## config.mk

```make
export PLATFORM = asap7
export DESIGN_NAME = bus_mem_slave
export DESIGN_NICKNAME = d
export VERILOG_FILES = /design/src/rtl/bus_mem_slave.sv
export SDC_FILE = /design/constraint.sdc
export NUM_CORES = 2
export LEC_CHECK = 0
export ABC_AREA = 1
export BUFFER_PORTS_ARGS = -buffer_cell BUFx2_ASAP7_75t_R
export CORE_MARGIN = 1
export CORE_UTILIZATION = 60
export CORNER = WC
export DETAILED_ROUTE_END_ITERATION = 8
export GPL_ROUTABILITY_DRIVEN = 0
export PLACE_DENSITY = 0.76
export SYNTH_ARGS = -nofsm -noshare
export SYNTH_HDL_FRONTEND = slang
export SYNTH_SLANG_ARGS = --single-unit
```

## constraint.sdc

```tcl
# times in ps, capacitances in fF
create_clock -name clk -period 720 [get_ports clk]
set_clock_uncertainty 10 [all_clocks]
set_input_delay 108 -clock clk [delete_from_list [all_inputs] [get_ports clk]]
set_output_delay 108 -clock clk [all_outputs]
set_load 1 [all_outputs]
```

## src/rtl/bus_mem_slave.sv

```systemverilog
// Memory target for the CPU/MEM request bus: rq/gnt ownership, start-qualified
// single/burst transfers, rdy-qualified beats. BUS_MEM_RANGE_CHK_EN enables err on out-of-range beats.
module bus_mem_slave #(
  parameter int DWIDTH      = 8,
  parameter int AWIDTH      = 8,
  parameter int DEPTH       = 256,
  parameter int WAIT_CYCLES = 1,
  parameter int BURST_LEN   = 4
) (
  input  logic              clk,
  input  logic              rst_n,
  input  logic              rq,
  input  logic              start,
  input  logic [1:0]        mode,
  input  logic [AWIDTH-1:0] addr,
  input  logic [DWIDTH-1:0] wdata,
  output logic              gnt,
  output logic              rdy,
  output logic [DWIDTH-1:0] rdata,
  output logic              err
);

  localparam int IW  = $clog2(DEPTH);
  localparam int WCW = $clog2(WAIT_CYCLES + 2);
  localparam int BCW = $clog2(BURST_LEN + 1);

  typedef enum logic [1:0] {
    IDLE    = 2'd0,
    GRANTED = 2'd1,
    WAIT    = 2'd2,
    BEAT    = 2'd3
  } state_t;

  state_t            state, state_n;
  logic              wr_q, wr_n;
  logic [AWIDTH-1:0] addr_q, addr_n;
  logic [BCW-1:0]    beats_q, beats_n;
  logic [WCW-1:0]    wait_q, wait_n;
  logic [DWIDTH-1:0] rdata_q;
  logic              cur_oor, nxt_oor;

  logic [DWIDTH-1:0] mem [DEPTH];

`ifdef BUS_MEM_RANGE_CHK_EN
  localparam logic [AWIDTH:0] DEPTH_W = (AWIDTH + 1)'(DEPTH);
  assign cur_oor = ({1'b0, addr_q} >= DEPTH_W);
  assign nxt_oor = ({1'b0, addr_n} >= DEPTH_W);
`else
  assign cur_oor = 1'b0;
  assign nxt_oor = 1'b0;
`endif

  always_ff @(posedge clk or negedge rst_n) begin
    if (!rst_n) begin
      state   <= IDLE;
      wr_q    <= 1'b0;
      addr_q  <= '0;
      beats_q <= '0;
      wait_q  <= '0;
    end else begin
      state   <= state_n;
      wr_q    <= wr_n;
      addr_q  <= addr_n;
      beats_q <= beats_n;
      wait_q  <= wait_n;
    end
  end

  always_comb begin
    state_n = state;
    wr_n    = wr_q;
    addr_n  = addr_q;
    beats_n = beats_q;
    wait_n  = wait_q;
    unique case (state)
      IDLE: begin
        if (rq) state_n = GRANTED;
      end
      GRANTED: begin
        if (start) begin
          wr_n    = mode[0];
          addr_n  = addr;
          beats_n = mode[1] ? BCW'(BURST_LEN) : BCW'(1);
          wait_n  = WCW'(WAIT_CYCLES);
          state_n = (WAIT_CYCLES == 0) ? BEAT : WAIT;
        end else if (!rq) begin
          state_n = IDLE;
        end
      end
      WAIT: begin
        wait_n = wait_q - WCW'(1);
        if (wait_q <= WCW'(1)) state_n = BEAT;
      end
      BEAT: begin
        if (beats_q <= BCW'(1)) begin
          state_n = GRANTED;
        end else begin
          beats_n = beats_q - BCW'(1);
          addr_n  = addr_q + AWIDTH'(1);
        end
      end
      default: state_n = IDLE;
    endcase
  end

  // rdata is registered, so it is fetched on the edge that enters each read beat
  always_ff @(posedge clk or negedge rst_n) begin
    if (!rst_n) begin
      rdata_q <= '0;
    end else if (state_n == BEAT && !wr_n) begin
      rdata_q <= nxt_oor ? '0 : mem[addr_n[IW-1:0]];
    end
  end

  // state resets asynchronously, so a write beat cut short by reset never commits
  always_ff @(posedge clk) begin
    if (state == BEAT && wr_q && !cur_oor) mem[addr_q[IW-1:0]] <= wdata;
  end

  assign gnt   = (state != IDLE);
  assign rdy   = (state == BEAT);
  assign err   = (state == BEAT) && cur_oor;
  assign rdata = rdata_q;

endmodule

```

[Word level (Yosys, flattened, before mapping)]
Memories as Yosys holds them, arrays and structs flattened. A register that Yosys moved wholly into a read port is not among the register bits.
Index checks and enable logic that the tools add are counted.
Word-level totals
  register bits: 16
  RAM bits: 2048
  bits of input ports: 22
  output and inout port bits: 11
  word-level logic and storage cells: 46
  memories: 1
Operators by class
  $add $sub $neg: 3
  order comparisons: 2
  equal/unequal tests: 6
  muxes and demuxes: 19
  reduce and logical (&&, ||, !) cells: 10
Memories
  mem: words 256, bits a word 8, read ports 1, clocked after memory_dff 1, write ports 1, RTL line 42  | logic [DWIDTH-1:0] mem [DEPTH];
Operators by type and width (number)
  2-to-1 mux 8 bit: 2
  one-hot mux 8 bit (2 select lines): 1
  2-to-1 mux 2 bit: 6
  2-to-1 mux 3 bit: 3
  adder 8 x 1 -> 8 bit (second input constant): 1
  one-hot mux 2 bit (4 select lines): 1
  equality test 2 bit (second input constant): 3
  one-hot mux 3 bit (2 select lines): 1
  nonzero test 2 bit: 3
  2-to-1 mux 1 bit: 4
  != test 2 bit (second input constant): 2
  one-hot mux 2 bit (2 select lines): 1
  <= comparator 3 x 1 -> 1 bit (second input constant): 1
  AND reduction 3 bit: 1
  subtractor 3 x 1 -> 3 bit (second input constant): 1
  equality test 2 x 1 -> 1 bit (second input constant): 1
  <= comparator 2 x 1 -> 1 bit (second input constant): 1
  logical AND 1 bit: 2
  logical NOT 1 bit: 2
  logical NOT 2 bit: 1
  AND reduction 2 bit: 1
  subtractor 2 x 1 -> 2 bit (second input constant): 1

[Logic depth before layout (Yosys ltp)]
  word-level depth: 5
  depth in mapped cells: 19
  gate-level depth less buffers: 15

[Worst setup path before layout]
OpenSTA, ideal clock, no wires.
  kind: register -> register
  start point: reg state[0]
  end point: reg rdata_q[0] (netlist: rdata[0]) (read register of mem)
  library setup time: 37.6 ps
  arrival time: 639.9 ps
  data required time: 672.4 ps
  path slack: 32.5 ps
  stages on the path, launching flop included: 18
  path buffers: 3
  period minus slack after synthesis: 687.5 ps
  cells stage by stage: DFFASRHQNx1 INVx2 NAND3x2 NOR2x1 NOR2x2 NAND2x1 BUFx3 BUFx3 BUFx2 NAND2x1 AOI21x1 AOI21x1 AOI21x1 NAND2x1 NAND2x1 AOI21x1 OAI21x1 OAI21x1
Between the ends
  cells in the longest elaborated chain, start to end: 5
  elaborated cells on any way between the ends: 15
  classes of those cells: 4 x eq/ne; 8 x mux; 3 x reduce/logical
RTL lines
  start, declared: RTL line 34  | state_t state, state_n;
  start signal, assigned: RTL line 61  | state <= state_n;
  2-to-1 mux 2 bit: RTL line 86  | end else if (!rq) begin
  2-to-1 mux 2 bit: RTL line 80  | if (start) begin
  one-hot mux 2 bit (4 select lines): RTL line 75  | unique case (state)
  equality test 2 bit: RTL line 110  | end else if (state_n == BEAT && !wr_n) begin
  logical AND 1 bit: RTL line 110
  end, declared: RTL line 39  | logic [DWIDTH-1:0] rdata_q;
Parallel ways exist; a longest one is shown, timed or not.
A chain may end at the register's enable or synchronous reset.

[Worst setup path in the final report]
  start point: reg state[0]
  end point: reg rdata_q[2] (netlist: rdata[2]) (read register of mem)
Same word-level chain as after synthesis.

==> out/metrics.cfg <==
[floorplanning]
dieWidth_um=52.5
die_height_um=52.5
die-area_sq_um=2760
initial_util_pct=60.4
boundaryPins=33
placeableCoreArea_sq_um=2540
num_rows=186

[drt]
detail_route.wirelength_mm=38.0
drt-vias-per-instance=8.22
remaining_drc_errors=0
drt_first_pass_iters=7
drt.antenna.violating_nets=0
drc_violation_total_after_the_first_tritonroute_iteration=2322
vias=108049
drt-wirelength-per-cell_um=2.89

[clock_network]
cts.reportedPaths.clkPinSlew_ps=22
worst_skew_pair.late_latency_ps=155
cts_tree=done
clockBufferDepth=3
tritoncts_num_sinks=2072
tritoncts.num_buffers=116
root_buffer=BUFx16f_ASAP7_75t_R
clock_tree.htree_level_count=3

[critical_path]
regToRegEndpoint=rdata[2]$_DFFE_PN0P_
critPathSlowestCell=DFFASRHQNx1_ASAP7_75t_R
timing.critical_path.to=rdata[2]$_DFFE_PN0P_
worst_r2r_startpoint=state[0]$_DFF_PN0_
setup.worst_path.start=state[0]$_DFF_PN0_
worst_setup_path_end_kind=flip-flop
cp.required_ps=821
worstPathArrival_ps=872
crit_path_max_incr_delay_ps=105
critical_path.cell_chain=BUFx3, NOR2x2, INVx2, OAI21x1, BUFx3, OAI21x1, BUFx6f, BUFx4f, BUFx10, AOI21x1, OAI21x1, AOI21x1, OAI21x1, AOI21x1, NOR3x1, OAI21x1, NOR2x1, OAI21x1
critical_path.max_fanout=19
cp-start-kind=flip-flop
worst_path_most_repeated_cell=OAI21x1_ASAP7_75t_R
worst-r2r-cell-count=18
regToRegSetupSlack_ps=-51
critPathKind=flip-flop to flip-flop

[timing]
maxClockFrequency_mhz=1300
holdWs_ps=22.5
timing.final.crit_share_pct=107
final.min_clock_period_ps=771
max_slew.worst_pin.slew_ps=263
slew-limit-headroom_pct=17.8
finalSetupViolations=8
rsz0062_at_grt=yes
fin_ws_ps=-50.9
report.final.slew_viol_count=0
final_hold_vio_count=0

[cells_and_area]
seq_area_sq_um=606
fill_cells=12559
final_nets=12511
area_of_the_multi_input_gates_sq_um=796
layout-drive-gt1-share_pct=14.4
final_cell_area_sq_um=1640
flow.area_growth_from_synthesis_pct=7.23
count_of_antenna_diodes_in_the_layout=0

[synthesis]
syn-instance-count=12450
synth-seq-area-share_pct=39.6
synth_area_per_cell_sq_um=0.123
postSynth.asyncResetShare_pct=1.16
ys_warn_count=1
synth.lib_cells_used.distinct=30
synth-main-ff-cell=DFFHQNx1_ASAP7_75t_R
ys_ff_latch=2072
post_synthesis_cell_area_sq_um=1530

[grt]
grt_overflow=0
grtUsageTotal_pct=16.0
grt_first_pass_wirelength_mm=55.7
maximum_number_of_pins_on_one_net_before_global_route_repair=57
grt_pass1_vias=93949

[worst_hold_path]
hold_path.class=input port to flip-flop

[power_and_ir_drop]
power_leakage_uw=21.1
power.ir.vdd_worst_mv=4.60
powerDensity_nw_per_um2=7770

[placed_design]
hpwl_mm=25.0
dpl-instance-area_sq_um=1560
numPortBuffers=31

[outcome]
violations=setup timing
outcome=finished, violations left

[job]
drv_cap=0

## final cells by class
class / count / share of cell area (%)
clock buffer: 186 / 3.91
clock inverter: 29 / 0.212
inverter: 1180 / 3.18
multi-input combinational: 8182 / 48.5
sequential: 2072 / 36.9
tap: 560 / 0.994
tie: 25 / 0.0666
timing repair buffer: 911 / 6.21
timing repair inverter: 1 / 0.00533
## placed cells by master (no fill, tap or decap), types with 5 or more instances in the layout
cell                     count
BUFx6f_ASAP7_75t_R         236
INVx3_ASAP7_75t_R           16
BUFx4f_ASAP7_75t_R          43
NOR2x1_ASAP7_75t_R        2098
BUFx10_ASAP7_75t_R          29
NOR3x1_ASAP7_75t_R          17
OR3x1_ASAP7_75t_R           23
AOI21x1_ASAP7_75t_R        979
TIEHIx1_ASAP7_75t_R         24
NOR2x2_ASAP7_75t_R           5
BUFx12f_ASAP7_75t_R         61
AND2x2_ASAP7_75t_R          38
BUFx16f_ASAP7_75t_R         10
OAI21x1_ASAP7_75t_R        962
AND3x1_ASAP7_75t_R          36
DFFASRHQNx1_ASAP7_75t_R     24
BUFx24_ASAP7_75t_R         122
BUFx8_ASAP7_75t_R            7
NAND2x2_ASAP7_75t_R          9
INVx5_ASAP7_75t_R            7
OA21x2_ASAP7_75t_R         617
INVx4_ASAP7_75t_R           10
DFFHQNx1_ASAP7_75t_R      2048
AO21x1_ASAP7_75t_R        2112
BUFx5_ASAP7_75t_R           47
NAND3x1_ASAP7_75t_R        166
NAND2x1_ASAP7_75t_R       1105
BUFx2_ASAP7_75t_R          408
BUFx3_ASAP7_75t_R          131
INVx1_ASAP7_75t_R         1165
## worst min-delay path by stage
stage | slack (ps) | depth (start not counted) | to | start
floorplan | 70 | 0 | addr_q[0]$_DFF_PN0_ | rst_n
global placement | 75 | 1 | wait_q[0]$_DFFE_PN0P_ | wait_q[0]$_DFFE_PN0P_
detailed placement | 75 | 1 | wait_q[0]$_DFFE_PN0P_ | wait_q[0]$_DFFE_PN0P_
CTS | 2 | 2 | mem[161][3]$_DFFE_PP_ | wdata[3]
global route | 12 | 2 | mem[160][3]$_DFFE_PP_ | wdata[3]
finish | 23 | 2 | mem[212][5]$_DFFE_PP_ | wdata[5]
## timing repair
action | in CTS | in global routing
pin swaps | 73 | 25
endpoints found under the hold margin | 73 | 0
resized for setup | 173 | 27
gates cloned | 9 | 2
setup buffers | 47 | 4
hold buffers | 15 | 0
setup endpoints to repair | 8 | 8
## where the power goes
part           internal, uW  total (uW)  switching, uW
registers              3250        3440            177
clock network          1580        2560            975
logic                  2610        6770           4150
total                  7440       12800           5300
## flip-flops by register name (all words and copies together), names as in the netlist
signal / count
rdata: 8
beats_q: 3
wr_q: 1
state: 2
addr_q: 8
wait_q: 2
mem: 2048
## synth_stat cells (17+ instances only)
cell	number	share of area, %
OR3x1_ASAP7_75t_R	24	0.14
NAND2x1_ASAP7_75t_R	1112	6.4
OAI21x1_ASAP7_75t_R	962	7.3
NOR2x1_ASAP7_75t_R	2098	12
NAND3x1_ASAP7_75t_R	167	1.7
AND3x1_ASAP7_75t_R	36	0.21
AO21x1_ASAP7_75t_R	2113	12
AOI21x1_ASAP7_75t_R	979	7.5
OA21x2_ASAP7_75t_R	617	4.1
AND2x2_ASAP7_75t_R	38	0.22
NOR3x1_ASAP7_75t_R	17	0.18
INVx1_ASAP7_75t_R	1176	3.4
BUFx3_ASAP7_75t_R	121	0.69
DFFASRHQNx1_ASAP7_75t_R	24	0.59
DFFHQNx1_ASAP7_75t_R	2048	39
BUFx2_ASAP7_75t_R	853	4.1
## layer usage
layer  wire (um)  up-vias  GRT usage [%]
M7             0        -              0
M1             -    40241              -
M2         13200    59417           39.0
M3         18200     7860           32.3
M6            22        0              0
M5           640       20           2.03
M4          5960      511           4.95
## stage by stage
| stage | setup TNS [ps] | utilization [%] | instances | total power, uW | worst slack (ps) |
|---|---|---|---|---|---|
| finish | -347 | 64.8 | 13146 | 12800 | -50.9 |
| global placement | -476 | 61.4 | 12855 | 9820 | -61.8 |
| detailed placement | -470 | 61.4 | 12855 | 9860 | -61.0 |
| global route | -435 | 64.8 | 13146 | 13000 | -59.4 |
| CTS | -149 | 64.7 | 13140 | 12600 | -20.8 |
| floorplan | 0 | - | 12473 | 8480 | 32.5 |
## cell families after synthesis
family                 count (synthesis)  share of synthesized area (%)
AOI/OAI and AO/OA                   4679                           31.0
and+or+nand+nor                     3503                           20.9
buffers and inverters               2194                           8.44
DFF                                 2072                           39.6
other                                  2                        0.00571
## critical path, delay by kind of cell, from the launching register on
kind	cells	cell delay, ps
compound gates	9	265
buf+inv	6	228
simple gates	3	95
flops	1	105
No activity file was read; power rests on OpenSTA's default activity.
